==> src/rtl/uart_pkg.sv <==
// Shared UART definitions: FSM state encodings, frame geometry and the DDS modulus.
// Pure declarations: no logic, no latency, no flow control.
package uart_pkg;

  localparam int OVERSAMPLE = 16;
  localparam int DATA_BITS  = 8;

  typedef enum logic {
    TX_IDLE,
    TX_SHIFT
  } tx_state_t;

  typedef enum logic [2:0] {
    RX_IDLE,
    RX_START,
    RX_DATA,
    RX_STOP,
    RX_WAIT_HIGH
  } rx_state_t;

  // baudrate is in units of 100 baud, so the accumulator wraps at CLK_FREQ/100.
  function automatic logic [31:0] acc_modulus(input int clk_freq);
    return 32'(clk_freq / 100);
  endfunction

endpackage

==> src/rtl/uart_dds_tick.sv <==
// Phase-accumulator baud x16 tick generator; enable_16 is registered, one cycle wide.
// Free-running, no backpressure; baudrate=0 stops the ticks.
module uart_dds_tick
  import uart_pkg::*;
#(
  parameter int CLK_FREQ = 50_000_000
) (
  input  logic        sys_clk,
  input  logic        sys_rst,
  input  logic [15:0] baudrate,
  output logic        enable_16
);

  localparam logic [31:0] MODULUS = acc_modulus(CLK_FREQ);

  logic [31:0] acc;
  logic [32:0] sum;
  logic [32:0] wrapped;

  // 33 bits so the carry out of a near-full accumulator is never lost.
  assign sum     = {1'b0, acc} + {13'd0, baudrate, 4'd0};
  assign wrapped = sum - {1'b0, MODULUS};

  always_ff @(posedge sys_clk) begin
    if (sys_rst) begin
      acc       <= 32'd0;
      enable_16 <= 1'b0;
    end else if (sum >= {1'b0, MODULUS}) begin
      acc       <= wrapped[31:0];
      enable_16 <= 1'b1;
    end else begin
      acc       <= sum[31:0];
      enable_16 <= 1'b0;
    end
  end

endmodule

==> src/rtl/uart_dds_transceiver.sv <==
// Full-duplex 8N1 UART with DDS baud generator; tx starts the cycle after tx_wr, rx_done 2-3 clocks after mid-stop.
// No backpressure: tx_wr while busy is dropped, and received bytes overwrite rx_data unconditionally.
module uart_dds_transceiver
  import uart_pkg::*;
#(
  parameter int CLK_FREQ = 50_000_000
) (
  input  logic        sys_clk,
  input  logic        sys_rst,
  input  logic [15:0] baudrate,
  input  logic        uart_rx,
  output logic        uart_tx,
  input  logic [7:0]  tx_data,
  input  logic        tx_wr,
  output logic        tx_done,
  output logic        tx_busy,
  output logic [7:0]  rx_data,
  output logic        rx_done,
  output logic        rx_error,
  output logic        enable_16
);

  localparam logic [3:0] TICK_LAST    = 4'(OVERSAMPLE - 1);
  localparam logic [3:0] TICK_MID     = 4'(OVERSAMPLE / 2 - 1);
  localparam logic [3:0] TX_BIT_LAST  = 4'(DATA_BITS + 1);
  localparam logic [2:0] RX_BIT_LAST  = 3'(DATA_BITS - 1);

  uart_dds_tick #(
    .CLK_FREQ (CLK_FREQ)
  ) u_tick (
    .sys_clk   (sys_clk),
    .sys_rst   (sys_rst),
    .baudrate  (baudrate),
    .enable_16 (enable_16)
  );

  tx_state_t  tx_state;
  logic [8:0] tx_shift;
  logic [3:0] tx_tick_cnt;
  logic [3:0] tx_bit_cnt;

  // The start bit goes straight to uart_tx; tx_shift holds data bits then the stop bit.
  always_ff @(posedge sys_clk) begin
    if (sys_rst) begin
      tx_state    <= TX_IDLE;
      tx_shift    <= '1;
      tx_tick_cnt <= 4'd0;
      tx_bit_cnt  <= 4'd0;
      uart_tx     <= 1'b1;
      tx_done     <= 1'b0;
      tx_busy     <= 1'b0;
    end else begin
      tx_done <= 1'b0;
      case (tx_state)
        TX_IDLE: begin
          if (tx_wr) begin
            tx_shift    <= {1'b1, tx_data};
            tx_tick_cnt <= 4'd0;
            tx_bit_cnt  <= 4'd0;
            uart_tx     <= 1'b0;
            tx_busy     <= 1'b1;
            tx_state    <= TX_SHIFT;
          end
        end
        TX_SHIFT: begin
          if (enable_16) begin
            if (tx_tick_cnt == TICK_LAST) begin
              tx_tick_cnt <= 4'd0;
              if (tx_bit_cnt == TX_BIT_LAST) begin
                uart_tx  <= 1'b1;
                tx_done  <= 1'b1;
                tx_busy  <= 1'b0;
                tx_state <= TX_IDLE;
              end else begin
                uart_tx    <= tx_shift[0];
                tx_shift   <= {1'b1, tx_shift[8:1]};
                tx_bit_cnt <= tx_bit_cnt + 4'd1;
              end
            end else begin
              tx_tick_cnt <= tx_tick_cnt + 4'd1;
            end
          end
        end
        default: tx_state <= TX_IDLE;
      endcase
    end
  end

  logic rx_meta;
  logic rx_sync;

  always_ff @(posedge sys_clk) begin
    if (sys_rst) begin
      rx_meta <= 1'b1;
      rx_sync <= 1'b1;
    end else begin
      rx_meta <= uart_rx;
      rx_sync <= rx_meta;
    end
  end

  rx_state_t  rx_state;
  logic [7:0] rx_shift;
  logic [3:0] rx_tick_cnt;
  logic [2:0] rx_bit_cnt;

  // Returning to IDLE at mid-stop leaves half a bit to catch the next start edge.
  always_ff @(posedge sys_clk) begin
    if (sys_rst) begin
      rx_state    <= RX_IDLE;
      rx_shift    <= 8'd0;
      rx_tick_cnt <= 4'd0;
      rx_bit_cnt  <= 3'd0;
      rx_data     <= 8'd0;
      rx_done     <= 1'b0;
      rx_error    <= 1'b0;
    end else begin
      rx_done  <= 1'b0;
      rx_error <= 1'b0;
      case (rx_state)
        RX_IDLE: begin
          if (enable_16 && !rx_sync) begin
            rx_tick_cnt <= 4'd0;
            rx_state    <= RX_START;
          end
        end
        RX_START: begin
          if (enable_16) begin
            if (rx_tick_cnt == TICK_MID) begin
              rx_tick_cnt <= 4'd0;
              rx_bit_cnt  <= 3'd0;
              rx_state    <= rx_sync ? RX_IDLE : RX_DATA;
            end else begin
              rx_tick_cnt <= rx_tick_cnt + 4'd1;
            end
          end
        end
        RX_DATA: begin
          if (enable_16) begin
            if (rx_tick_cnt == TICK_LAST) begin
              rx_tick_cnt <= 4'd0;
              rx_shift    <= {rx_sync, rx_shift[7:1]};
              if (rx_bit_cnt == RX_BIT_LAST) begin
                rx_state <= RX_STOP;
              end else begin
                rx_bit_cnt <= rx_bit_cnt + 3'd1;
              end
            end else begin
              rx_tick_cnt <= rx_tick_cnt + 4'd1;
            end
          end
        end
        RX_STOP: begin
          if (enable_16) begin
            if (rx_tick_cnt == TICK_LAST) begin
              rx_tick_cnt <= 4'd0;
              if (rx_sync) begin
                rx_data  <= rx_shift;
                rx_done  <= 1'b1;
                rx_state <= RX_IDLE;
              end else begin
                rx_error <= 1'b1;
                rx_state <= RX_WAIT_HIGH;
              end
            end else begin
              rx_tick_cnt <= rx_tick_cnt + 4'd1;
            end
          end
        end
        RX_WAIT_HIGH: begin
          if (rx_sync) begin
            rx_state <= RX_IDLE;
          end
        end
        default: rx_state <= RX_IDLE;
      endcase
    end
  end

endmodule

==> config.mk <==
export PLATFORM = ihp-sg13g2
export DESIGN_NAME = uart_dds_transceiver
export DESIGN_NICKNAME = d
export VERILOG_FILES = /design/src/rtl/uart_pkg.sv /design/src/rtl/uart_dds_tick.sv /design/src/rtl/uart_dds_transceiver.sv
export SDC_FILE = /design/constraint.sdc
export NUM_CORES = 1
export LEC_CHECK = 0
export BUFFER_PORTS_ARGS = -buffer_cell sg13g2_buf_2
export CELL_PAD_IN_SITES_DETAIL_PLACEMENT = 1
export CELL_PAD_IN_SITES_GLOBAL_PLACEMENT = 1
export CORE_UTILIZATION = 50
export CTS_CLUSTER_DIAMETER = 120
export DETAILED_ROUTE_END_ITERATION = 16
export PLACE_DENSITY_LB_ADDON = 0.15
export SLEW_MARGIN = 10
export SYNTH_ARGS = -nofsm -noshare
export SYNTH_HDL_FRONTEND = slang
export SYNTH_SLANG_ARGS = --single-unit
export TNS_END_PERCENT = 30
==> constraint.sdc <==
create_clock -name sys_clk -period 3.95 [get_ports sys_clk]
set_clock_uncertainty 0.15 [all_clocks]
set_input_delay 0.79 -clock sys_clk [delete_from_list [all_inputs] [get_ports sys_clk]]
set_output_delay 0.79 -clock sys_clk [all_outputs]
set_load 0.005 [all_outputs]
Yosys cells after proc, flatten, opt, wreduce, memory -nomap -nowiden
Index checks and enable logic that the tools add are counted.
{ "classes": {"addsub": 6, "order_cmp": 1, "eq_ne": 25, "n_mux": 57, "bitwise": 5, "reduce_logical": 17} }
{ "ops": {"columns": ["cell", "count"], "rows": [
  ["$mux 3", 15],
  ["$mux 4", 11],
  ["$mux 9", 4],
  ["$add 32x20->33", 1],
  ["$ge 33x19->1 const B", 1],
  ["$mux 32", 1],
  ["$sub 32x19->32 const B", 1],
  ["$ne 2x2->1 const B", 9],
  ["$pmux 9 s2", 1],
  ["$mux 1", 16],
  ["$pmux 4 s2", 2],
  ["$reduce_and 4->1", 4],
  ["$pmux 3 s5", 1],
  ["$ne 2x1->1 const B", 7],
  ["$add 4x1->4 const B", 3],
  ["$eq 4x4->1 const B", 3],
  ["$pmux 4 s3", 1],
  ["$reduce_and 9->1", 1],
  ["$reduce_or 4->1", 2],
  ["$eq 3x2->1 const B", 2],
  ["$eq 3x3->1 const B", 2],
  ["$pmux 1 s2", 3],
  ["$pmux 3 s2", 1],
  ["$reduce_and 3->1", 2],
  ["other kinds (13)", 17]
]} }
{ "totals": {"ff_bits": 84, "in_bits": 28, "out_inout_bits": 14, "elab_cells": 129} }

Longest topological paths before layout
Gate-level depths: netlist of the first run.
{ "logic_depth": {"word_depth": 5, "depth_mapped": 18, "depth_no_buf": 13} }

Modules after synthesis
A second synthesis of the first run with hierarchy kept.
{ "unflattened": {"hier_cells": 748, "area_unflattened_um2": 10858.5} }
{ "by_module_without_submodules": {"columns": ["mod", "n_inst", "cells_per_inst", "area_per_inst_um2", "seq_area_each_um2"], "rows": [
  ["uart_dds_tick", 1, 477, 6279.3, 1420.7],
  ["uart_dds_transceiver", 1, 271, 4579.3, 2449.4]
]} }

Least setup slack after synthesis of the first run
No wires, ideal clock.
{ "synth_path": {"path_type": "input port to flip-flop", "start": "input port baudrate[1]", "end": "register u_tick.acc[6]", "setup_ns": 0.122, "t_arrival_ns": 2.731, "required_ns": 3.678, "slack_ns": 0.947, "path_stages": 18, "n_path_buf": 5, "path_cell_list": "buf_8 -> nor2_2 -> o21ai_1 -> buf_4 -> and2_1 -> buf_4 -> a221oi_1 -> nand3b_1 -> xnor2_1 -> nand4_1 -> a21o_1 -> buf_4 -> a21oi_2 -> and2_1 -> buf_2 -> nor4_1 -> a221oi_1 -> mux2_1"} }
{ "synth_between": {"elab_chain_cells": 3, "elab_cells_between_ends": 4, "classes_between": "add/sub: 2; order compare: 1; mux: 1"} }
{ "synth_lines": {"columns": ["item", "line", "rtl"], "rows": [
  ["start, declared", "uart_dds_transceiver.sv:10", "input logic [15:0] baudrate,"],
  ["$add 32x20->33 (*)", "uart_dds_tick.sv:21", "assign sum = {1'b0, acc} + {13'd0, baudrate, 4'd0};"],
  ["$sub 32x19->32 or $ge 33x19->1 (tied branches)", "uart_dds_tick.sv:22, uart_dds_tick.sv:28", null],
  ["$mux 32 (*)", "uart_dds_tick.sv:28", "end else if (sum >= {1'b0, MODULUS}) begin"],
  ["end signal, assigned", "uart_dds_tick.sv:29", "acc <= wrapped[31:0];"],
  ["end signal, assigned", "uart_dds_tick.sv:32", "acc <= sum[31:0];"],
  ["end, declared", "uart_dds_tick.sv:16", "logic [31:0] acc;"]
]} }
Every way passes the cells marked *; elsewhere a longest branch is shown, timed or not.
A chain may end at the register's enable or synchronous reset.

Final worst setup path of the first run
{ "layout_path": {"start": "input port baudrate[1]", "end": "register u_tick.acc[8]"} }
Same word-level chain as after synthesis.

==> impl_metrics.tcl, run 1 <==
set metrics [dict create \
    htreeDepth 4 \
    port_buffers 41 \
    crit_chain "buf_2 -> nor2_2 -> o21ai_1 -> and2_1 -> a221oi_1 -> nand3b_1 -> xnor2_1 -> nand4_1 -> a21o_1 -> a21oi_2 -> nand2_2 -> buf_1 -> nor3_1 -> nor3_2 -> mux2_1" \
    cp_max_fo 7 \
    drc 0 \
    gp_congestion 0.472 \
    synth_area_leaders "dfrbpq_1 42%, a21oi_1 6.4%, xnor2_1 5.4%" \
    syn_area_mm2 0.00919 \
    place_inst 728 \
    worstSetupEndpointType "flop" \
    synth.most_common_cell "dfrbpq_1" \
    powerDensity_mw_per_mm2 270 \
    synth-seq-cells 79 \
    start_util_pct 51.5 \
    hold-path-endpoint "rx_sync$_SDFF_PP1_" \
    fp.dieW_um 171 \
    cts_tree "done" \
    crit-reg2reg-launch "u_tick.acc[5]$_SDFF_PP0_" \
    cts-root-buf "buf_4" \
    synth_cell_types 33 \
    p_sw_mw 0.832 \
    wire_per_inst_um 22.8 \
    ir_drop_mv 5.21 \
    maxSlewHeadroom_pct 84.7 \
    syn-instance-count 634 \
    worstMarginPinSlew_ps 384 \
    grt.total_usage_pct 8.26 \
    numClockSinks 79 \
    fin_crit_ps 3300 \
    setup.worst_path.class "input port to flop" \
    drt_iter0_drc 223 \
    p_total_mw 2.78 \
    period_share_pct 83.5 \
    maxSlewViolCount 0 \
    worstPathArrival_ps 3360 \
    status "finished, violations left" \
    core_mm2 0.0178 \
    whs_ps 139 \
    via_per_inst 5.86 \
    rows 35 \
    synth-simple-area-share_pct 27.9 \
    power_leakage_nw 436 \
    n_tap_cell 0 \
    sw_frac_of_total_pct 29.9 \
    hpwl_um 13200 \
    violations "fanout limit" \
    finalSetupTns_ps 0 \
    wl_um 17000 \
    critPathLaunchType "input port" \
    fillers 1262 \
    postSynthAreaPerCell_um2 14.5 \
    yosysTopAreaCell "dfrbpq_1" \
    max-cap-violations 0 \
    numCtsBuffers 17 \
    grt_pass1_vias 4617 \
    diodes 0 \
    worstHoldStart "rx_meta$_SDFF_PP1_" \
    synthTopCellsByCount "79 x dfrbpq_1, 67 x nand2_1, 65 x a21oi_1, 55 x nor2_1, 38 x nand3_1" \
    synthFlopType "dfrbpq_1" \
    first_pass_iters 4 \
    max_freq_ghz 0.303 \
    num_vias 4369 \
    grt-ovfl-total 0 \
    areaGrowthSynthToFinish_pct 11.8 \
    place_area_mm2 0.00988 \
    wl_metal4_um 305 \
    reg2reg_to "u_tick.acc[8]$_SDFF_PP0_" \
    clock_path_buffers 2 \
    worstRegToRegCells 14 \
    rsz0062_at_grt "false" \
    setup_ws_ps 651 \
    finalNonFillerCells 746 \
    dp_slack_ps 345 \
    final_area_mm2 0.0103 \
    metal3_length_um 7120 \
    power_frac_clock_pct 18.6 \
    finalHoldViolCount 0 \
    setup_viol 0 \
    synth_compound_area_share_pct 14.8 \
    die_area_mm2 0.0291 \
    internal_power_mw 1.95 \
    clk_pin_slew_ps 30 \
    combPwrFrac_pct 33.4 \
    grt_max_degree 17 \
    seqCellArea_mm2 0.00387 \
    grt_pass1_wl_um 28200 \
    synthMuxAreaShare_pct 1.38 \
    multiInputGateArea_mm2 0.00480 \
    slowest_delay_ps 290 \
    metal2_length_um 9600 \
    postCtsSetupBuffers 0 \
    antenna_found_initial 0 \
    utilization_pct 57.6 \
    startpoint "baudrate[1]" \
    synth_xor_area_share_pct 8.21 \
    crit_required_ps 4010 \
    synth_warnings 1 \
    drive_gt1_share_pct 8.45 \
    post_cts_resized 0 \
    ys_seq_area_share_pct 42.1 \
    ant_nets 0 \
    r2r_setup_slack_ps 940 \
    synth_comb_area_leader "simple AND/OR/NAND/NOR gates" \
    seqPwrFrac_pct 47.9 \
    io_pins 42 \
    drv_fanout 1 \
    nNetsFinal 775 \
    synthDominantCellAreaShare_pct 42.1 \
    hold_depth 1 \
    die_y_um 171 \
    cts_hold_buffers 0 \
    crit_slowest_cell "o21ai_1" \
    clock_latency_ps 330 \
    holdCritPathClass "flop to flop" \
]
-- critical path: cells and delay by family --
family | cells | cell delay [ps]
AND/OR/NAND/NOR | 7 | 1190
AO/OA/AOI/OAI | 4 | 790
buffers and inverters | 2 | 270
XOR/XNOR | 1 | 180
multiplexers | 1 | 130
-- state kept, by name, summed over array words and instances, names as in the netlist --
name	count
tx_busy	1
uart_tx	1
tx_tick_cnt	4
tx_shift	8
rx_done	1
tx_done	1
rx_sync	1
rx_data	8
rx_meta	1
u_tick.enable_16	1
tx_bit_cnt	4
rx_error	1
rx_state	3
rx_shift	8
rx_tick_cnt	4
tx_state	1
rx_bit_cnt	3
u_tick.acc	28
-- layer usage --
metal | track usage, % | up-vias | share of wire (%)
Metal1 | - | 2353 | -
Metal2 | 21.7 | 1958 | 56
Metal3 | 12.4 | 56 | 42
Metal4 | 0 | 2 | 1.8
Metal5 | 0 | - | 0.041
-- power by group through the flow --
stage | clock, mW | combinational [mW] | sequential (mW)
6_report | 0.518 | 0.929 | 1.33
3_3_place_gp | 0 | 0.879 | 1.33
4_1_cts | 0.536 | 0.928 | 1.33
3_5_place_dp | 0 | 0.915 | 1.34
2_1_floorplan | 0 | 0.790 | 1.30
5_1_grt | 0.573 | 1.04 | 1.34
-- how the worst max path moves through the flow --
| stage | endpoint | slack, ps | cells past startpoint |
|---|---|---|---|
| final | u_tick.acc[8]$_SDFF_PP0_ | 650 | 15 |
| after global placement | u_tick.acc[8]$_SDFF_PP0_ | 510 | 15 |
| after CTS | u_tick.acc[8]$_SDFF_PP0_ | 690 | 15 |
| after floorplan | u_tick.acc[6]$_SDFF_PP0_ | 950 | 18 |
| after global routing | u_tick.acc[8]$_SDFF_PP0_ | 390 | 15 |
| after detailed placement | u_tick.acc[8]$_SDFF_PP0_ | 340 | 15 |
-- kinds of logic after synthesis --
| logic type | after synthesis |
|---|---|
| buffers and inverters | 66 |
| muxes | 7 |
| and+or+nand+nor | 293 |
| AOI/OAI and AO/OA | 136 |
| DFF | 79 |
| other | 1 |
| xor gates and xnor gates | 52 |
-- layout by cell type (no fill, tap or decap), types with 10 or more instances in the layout --
| cell type | count |
|---|---|
| buf_2 | 41 |
| or2_1 | 14 |
| nand3_1 | 38 |
| and2_1 | 28 |
| buf_8 | 16 |
| dfrbpq_1 | 79 |
| nand2_1 | 67 |
| a21oi_1 | 65 |
| buf_1 | 21 |
| inv_1 | 21 |
| xnor2_1 | 34 |
| xor2_1 | 18 |
| tiehi | 79 |
| o21ai_1 | 35 |
| nand2b_1 | 17 |
| nor2_1 | 55 |
| a21o_1 | 19 |
| nor3_1 | 27 |
| a22oi_1 | 10 |
-- area by class of cell --
class                   count  share of cell area [%]
multi-input cells         488                    46.7
flip-flops and latches     79                    37.7
tie cells                  79                    5.58
repair buffers             62                    5.10
clock buffers              17                    3.81
inverters                  20                    1.06
clock inverters             1                  0.0530
Note: power is estimated with default switching activity, not from simulation.
==> run 2, diff against run 1 <==
ABC_AREA = 1   (was unset)
CORE_UTILIZATION = 47   (was 50)
clock period = 3.25 ns   (was 3.95 ns; I/O delays follow)
==> run 2 against run 1 <==
  * Critical path type unchanged
  * Hold slack got worse by 15 ps
  * Critical path depth rose by 17
  * Clock power rose by 21%
  * Cell area fell by 3.3%
  * Die area fell by 1.3%
  * Wire length fell by 9.2%
  * Setup slack got worse by 470 ps
  * Utilization fell by 1.5 points
  * Critical endpoint is now u_tick.acc[26]$_SDFF_PP0_
  * Via count fell by 7.1%
  * Sequential share of layout area rose by 1.3 points
  * Global-route usage fell by 0.82 points
  * The run still ends with fanout limit unresolved
==> impl_metrics.tcl, run 2 <==
set metrics [dict create \
    wl_um 15500 \
    yosysTopAreaCell "dfrbpq_1" \
    worstHoldStart "rx_meta$_SDFF_PP1_" \
    utilization_pct 56.1 \
    crit_slowest_cell "xor2_1" \
    slowest_delay_ps 210 \
    core_mm2 0.0177 \
    postSynthAreaPerCell_um2 13.8 \
    p_total_mw 3.38 \
    final_area_mm2 0.00993 \
    grt-ovfl-total 0 \
    worstPathArrival_ps 3140 \
    place_area_mm2 0.00943 \
    setup_viol 0 \
    cp_max_fo 7 \
    whs_ps 124 \
    num_vias 4060 \
    reg2reg_to "u_tick.acc[26]$_SDFF_PP0_" \
    die_y_um 170 \
    diodes 0 \
    areaGrowthSynthToFinish_pct 16.8 \
    gp_congestion 0.443 \
    hold_depth 1 \
    place_inst 746 \
    io_pins 42 \
    drv_fanout 1 \
    grt.total_usage_pct 7.44 \
    max_freq_ghz 0.325 \
    r2r_setup_slack_ps 350 \
    nNetsFinal 807 \
    finalNonFillerCells 778 \
    wire_per_inst_um 19.9 \
    top_register "u_tick.acc" \
    synthFlopType "dfrbpq_1" \
    worstMarginPinSlew_ps 291 \
    synthDominantCellAreaShare_pct 45.5 \
    power_leakage_nw 441 \
    fin_crit_ps 3070 \
    numClockSinks 79 \
    drive_gt1_share_pct 15.4 \
    maxSlewHeadroom_pct 88.4 \
    port_buffers 41 \
    ir_drop_mv 6.13 \
    period_share_pct 94.5 \
    ys_seq_area_share_pct 45.5 \
    seqCellArea_mm2 0.00387 \
    synthTopCellsByCount "111 x nand2_1, 96 x inv_1, 79 x dfrbpq_1, 66 x a21oi_1, 43 x nor2_1" \
    critPathLaunchType "input port" \
    clk_pin_slew_ps 30 \
    cts_tree "done" \
    synth_cell_types 31 \
    synth.most_common_cell "nand2_1" \
    grt_pass1_wl_um 25000 \
    drc 0 \
    drt_iter0_drc 190 \
    fp.dieW_um 170 \
    clock_latency_ps 330 \
    rows 35 \
    finalHoldViolCount 0 \
    cp_common_cell "nand2_2" \
    synth_area_leaders "dfrbpq_1 46%, nand2_1 9.5%, a21oi_1 7.0%" \
    fillers 1320 \
    ant_nets 0 \
    syn-instance-count 617 \
    hold-path-endpoint "rx_sync$_SDFF_PP1_" \
    first_pass_iters 4 \
    final_common_cell "nand2_1" \
    max-cap-violations 0 \
    crit_required_ps 3310 \
    setup_ws_ps 178 \
    via_per_inst 5.22 \
    grt_max_degree 17 \
    crit-reg2reg-launch "u_tick.acc[4]$_SDFF_PP0_" \
    hpwl_um 12200 \
    finalSetupTns_ps 0 \
    status "finished, violations left" \
    antenna_found_initial 0 \
    final_cell_mix "111 x nand2_1, 97 x inv_1, 79 x dfrbpq_1, 79 x tiehi, 66 x a21oi_1" \
    synth_warnings 1 \
    clock_path_buffers 2 \
    synth-seq-cells 79 \
    powerDensity_mw_per_mm2 340 \
    largest_reg_flops 28 \
    grt_pass1_vias 4187 \
    multiInputGateArea_mm2 0.00386 \
    worstRegToRegCells 32 \
    htreeDepth 4 \
    cts_hold_buffers 0 \
    setup.worst_path.class "input port to flop" \
    die_area_mm2 0.0287 \
    maxSlewViolCount 0 \
    violations "fanout limit" \
    start_util_pct 48.0 \
    holdCritPathClass "flop to flop" \
    n_tap_cell 0 \
    numCtsBuffers 17 \
    syn_area_mm2 0.00850 \
    cts-root-buf "buf_4" \
    dp_slack_ps -158 \
    worstSetupEndpointType "flop" \
]
-- run 2: cell count changes in the layout (fill, tap and decap cells not counted), moves of 13 or more --
| cell | before | now |
|---|---|---|
| xnor2_1 | 34 | 13 |
| inv_1 | 21 | 97 |
| a21o_1 | 19 | 0 |
| nor2_1 | 55 | 42 |
| and2_1 | 28 | 4 |
| nor2_2 | 1 | 15 |
| buf_1 | 21 | 35 |
| nand2_2 | 1 | 27 |
| nand2_1 | 67 | 111 |
-- run 2: routing by layer --
metal	up-vias	part of all wire (%)	wire, um	track usage [%]
Metal1	2258	-	-	-
Metal2	1746	62	9620	21.0
Metal3	56	37	5650	10.0
Metal4	0	1.2	185	0
Metal5	-	0	0	0
-- run 2: cells by family (layout without fill, tap and decap cells) --
kind of cell	count (synthesis)	count (layout)	share of synthesized area, %
and+or+nand+nor	287	287	28.7
buffers and inverters	114	197	9.05
AOI/OAI and AO/OA	112	112	12.6
DFF	79	79	45.5
xor gates and xnor gates	24	24	4.10
other	1	79	0.0854
-- run 2: repair_timing --
item,4_1_cts,5_1_grt
endpoints found under the setup margin,0,16
gates resized for setup,0,1
setup buffers,0,14
-- run 2: worst max-delay path, delay by kind of cell --
kind            cells  cell delay (ps)
compound gates      1               70
xor+xnor            2              340
buf+inv            10              730
simple gates       19             1360
-- run 2: how the worst max path moves through the flow --
stage	from	to	slack, ps	depth (start not counted)
global route	baudrate[1]	u_tick.acc[11]$_SDFF_PP0_	-120	29
finish	baudrate[1]	u_tick.acc[26]$_SDFF_PP0_	180	32
CTS	baudrate[1]	u_tick.acc[10]$_SDFF_PP0_	180	29
detailed placement	baudrate[1]	u_tick.acc[10]$_SDFF_PP0_	-160	29
floorplan	baudrate[0]	u_tick.acc[9]$_SDFF_PP0_	380	29
global placement	baudrate[1]	u_tick.acc[19]$_SDFF_PP0_	30	30
-- run 2: power by group --
part | switching [mW] | internal, mW
combinational | 0.723 | 0.437
sequential | 0.0576 | 1.53
clock | 0.256 | 0.372
total | 1.04 | 2.34
-- run 2: final cells by class --
class / instances / share of cell area, %
Sequential cell: 79 / 39.0
Multi-Input combinational cell: 423 / 38.8
Timing Repair Buffer: 80 / 6.87
Tie cell: 79 / 5.77
Inverter: 99 / 5.55
Clock buffer: 17 / 3.95
Clock inverter: 1 / 0.0548
==> run 3, diff against run 2 <==
BUFFER_PORTS_ARGS = -buffer_cell sg13g2_buf_4   (was -buffer_cell sg13g2_buf_2)
==> run 3 against run 2 <==
  * The run still ends with fanout limit unresolved
  * Highest routed layer unchanged
  * Sequential power hardly changed
  * Count of clock-buffer cells in the layout unchanged
  * Non-clock buffer count shrank 13
  * Flip-flop and latch count unchanged
  * Utilization rose by 0.91 points
  * Final cell count fell by 1.7%
  * Clock power is 1% lower
  * Register-to-register slack gained 110 ps
  * Critical endpoint is now u_tick.acc[16]$_SDFF_PP0_
  * Maximum frequency grew 3.6%
  * Die area did not move
  * Largest cell class unchanged
==> impl_metrics.tcl, run 3 (synthesis gave the netlist of run 2 again) <==
set metrics [dict create \
    status "finished, violations left" \
    violations "fanout limit" \
    top_register "u_tick.acc" \
    cts_hold_buffers 0 \
    fp.dieW_um 170 \
    numClockSinks 79 \
    wl_metal4_um 137 \
    via_per_inst 5.26 \
    clock_path_buffers 2 \
    crit_cells 30 \
    reg2reg_to "u_tick.acc[16]$_SDFF_PP0_" \
    wl_um 14600 \
    grt-busiest-layer "Metal2" \
    worstSetupEndpointType "flop" \
    rows 35 \
    clock_latency_ps 330 \
    use_metal4_pct 0 \
    finalHoldViolCount 0 \
    metal2_length_um 8630 \
    final_cell_mix "111 x nand2_1, 97 x inv_1, 79 x dfrbpq_1, 79 x tiehi, 66 x a21oi_1" \
    core_mm2 0.0177 \
    crit_slowest_cell "nand3_1" \
    hold-path-endpoint "rx_sync$_SDFF_PP1_" \
    use_metal3_pct 10.8 \
    diodes 0 \
    crit_required_ps 3310 \
    grt-ovfl-total 0 \
    max-cap-violations 0 \
    r2r_setup_slack_ps 460 \
    grt_max_degree 17 \
    worstMarginPinSlew_ps 292 \
    cp_max_fo 7 \
    fin_crit_ps 2970 \
    areaGrowthSynthToFinish_pct 18.7 \
    gp_congestion 0.443 \
    utilization_pct 57.0 \
    worstHoldStart "rx_meta$_SDFF_PP1_" \
    rsz0062_at_grt "false" \
    largest_reg_flops 28 \
    power_leakage_nw 441 \
    whs_ps 128 \
    final_common_cell "nand2_1" \
    drc 0 \
    hpwl_um 11900 \
    cts_tree "done" \
    grt.total_usage_pct 7.37 \
    maxSlewViolCount 0 \
    holdCritPathClass "flop to flop" \
    ir_drop_mv 3.90 \
    cp_common_cell "nand2_2" \
    grt_pass1_wl_um 25000 \
    setup_viol 0 \
    critPathLaunchType "input port" \
    n_tap_cell 0 \
    maxSlewHeadroom_pct 88.3 \
    die_y_um 170 \
    htreeDepth 4 \
    max_freq_ghz 0.337 \
    nNetsFinal 794 \
    setup.worst_path.class "input port to flop" \
    powerDensity_mw_per_mm2 333 \
    crit-reg2reg-launch "u_tick.acc[4]$_SDFF_PP0_" \
    drt_iter0_drc 136 \
    port_buffers 41 \
    first_pass_iters 4 \
    drive_gt1_share_pct 15.6 \
    die_area_mm2 0.0287 \
    drv_fanout 1 \
    numCtsBuffers 17 \
    postCtsSetupBuffers 0 \
    place_inst 747 \
    worst-path-buf-inv 4 \
    post_cts_resized 0 \
    slowest_delay_ps 180 \
    io_pins 42 \
    finalNonFillerCells 765 \
    start_util_pct 48.0 \
    hold_depth 1 \
    crit_family "simple AND/OR/NAND/NOR gates" \
    cts-root-buf "buf_4" \
    grt_pass1_vias 4350 \
    num_vias 4023 \
    ant_nets 0 \
    metal3_length_um 5860 \
    worstRegToRegCells 29 \
    period_share_pct 91.3 \
    clk_pin_slew_ps 30 \
    wire_per_inst_um 19.1 \
    grt_util_metal2_pct 19.7 \
    antenna_found_initial 0 \
    p_total_mw 3.36 \
    worstPathArrival_ps 3020 \
]
[run 3: through the flow]
step	setup TNS (ps)	setup WS, ps	instance area (um2)
finish	0	284	10100
global route	0	35.8	10100
CTS	0	276	10100
detailed placement	-40.7	-20.2	9700
global placement	0	89.3	9700
floorplan	0	380	9070
[run 3: metal layers]
metal,up-vias,share of wire [%]
Metal4,0,0.94
Metal2,1752,59
Metal1,2232,-
Metal3,39,40
Metal5,-,0
[run 3: layout make-up]
| type | count | area [um2] |
|---|---|---|
| repair buffers | 67 | 847 |
| multi-input cells | 423 | 3860 |
| clock inverters | 1 | 5.44 |
| fillers | 1290 | 7620 |
| flip-flops and latches | 79 | 3870 |
| clock buffers | 17 | 392 |
| tie cells | 79 | 573 |
| inverters | 99 | 552 |
[run 3: worst max-delay path by stage]
stage,start,to
2_1_floorplan,baudrate[0],u_tick.acc[9]$_SDFF_PP0_
3_3_place_gp,baudrate[0],u_tick.acc[15]$_SDFF_PP0_
3_5_place_dp,baudrate[0],u_tick.acc[16]$_SDFF_PP0_
4_1_cts,baudrate[0],u_tick.acc[16]$_SDFF_PP0_
5_1_grt,baudrate[1],u_tick.acc[16]$_SDFF_PP0_
6_report,baudrate[0],u_tick.acc[16]$_SDFF_PP0_
[run 3: power by group]
group | internal [mW] | switching [mW] | total [mW]
combinational | 0.452 | 0.698 | 1.15
clock | 0.372 | 0.249 | 0.621
sequential | 1.53 | 0.0573 | 1.59
total | 2.35 | 1.01 | 3.36
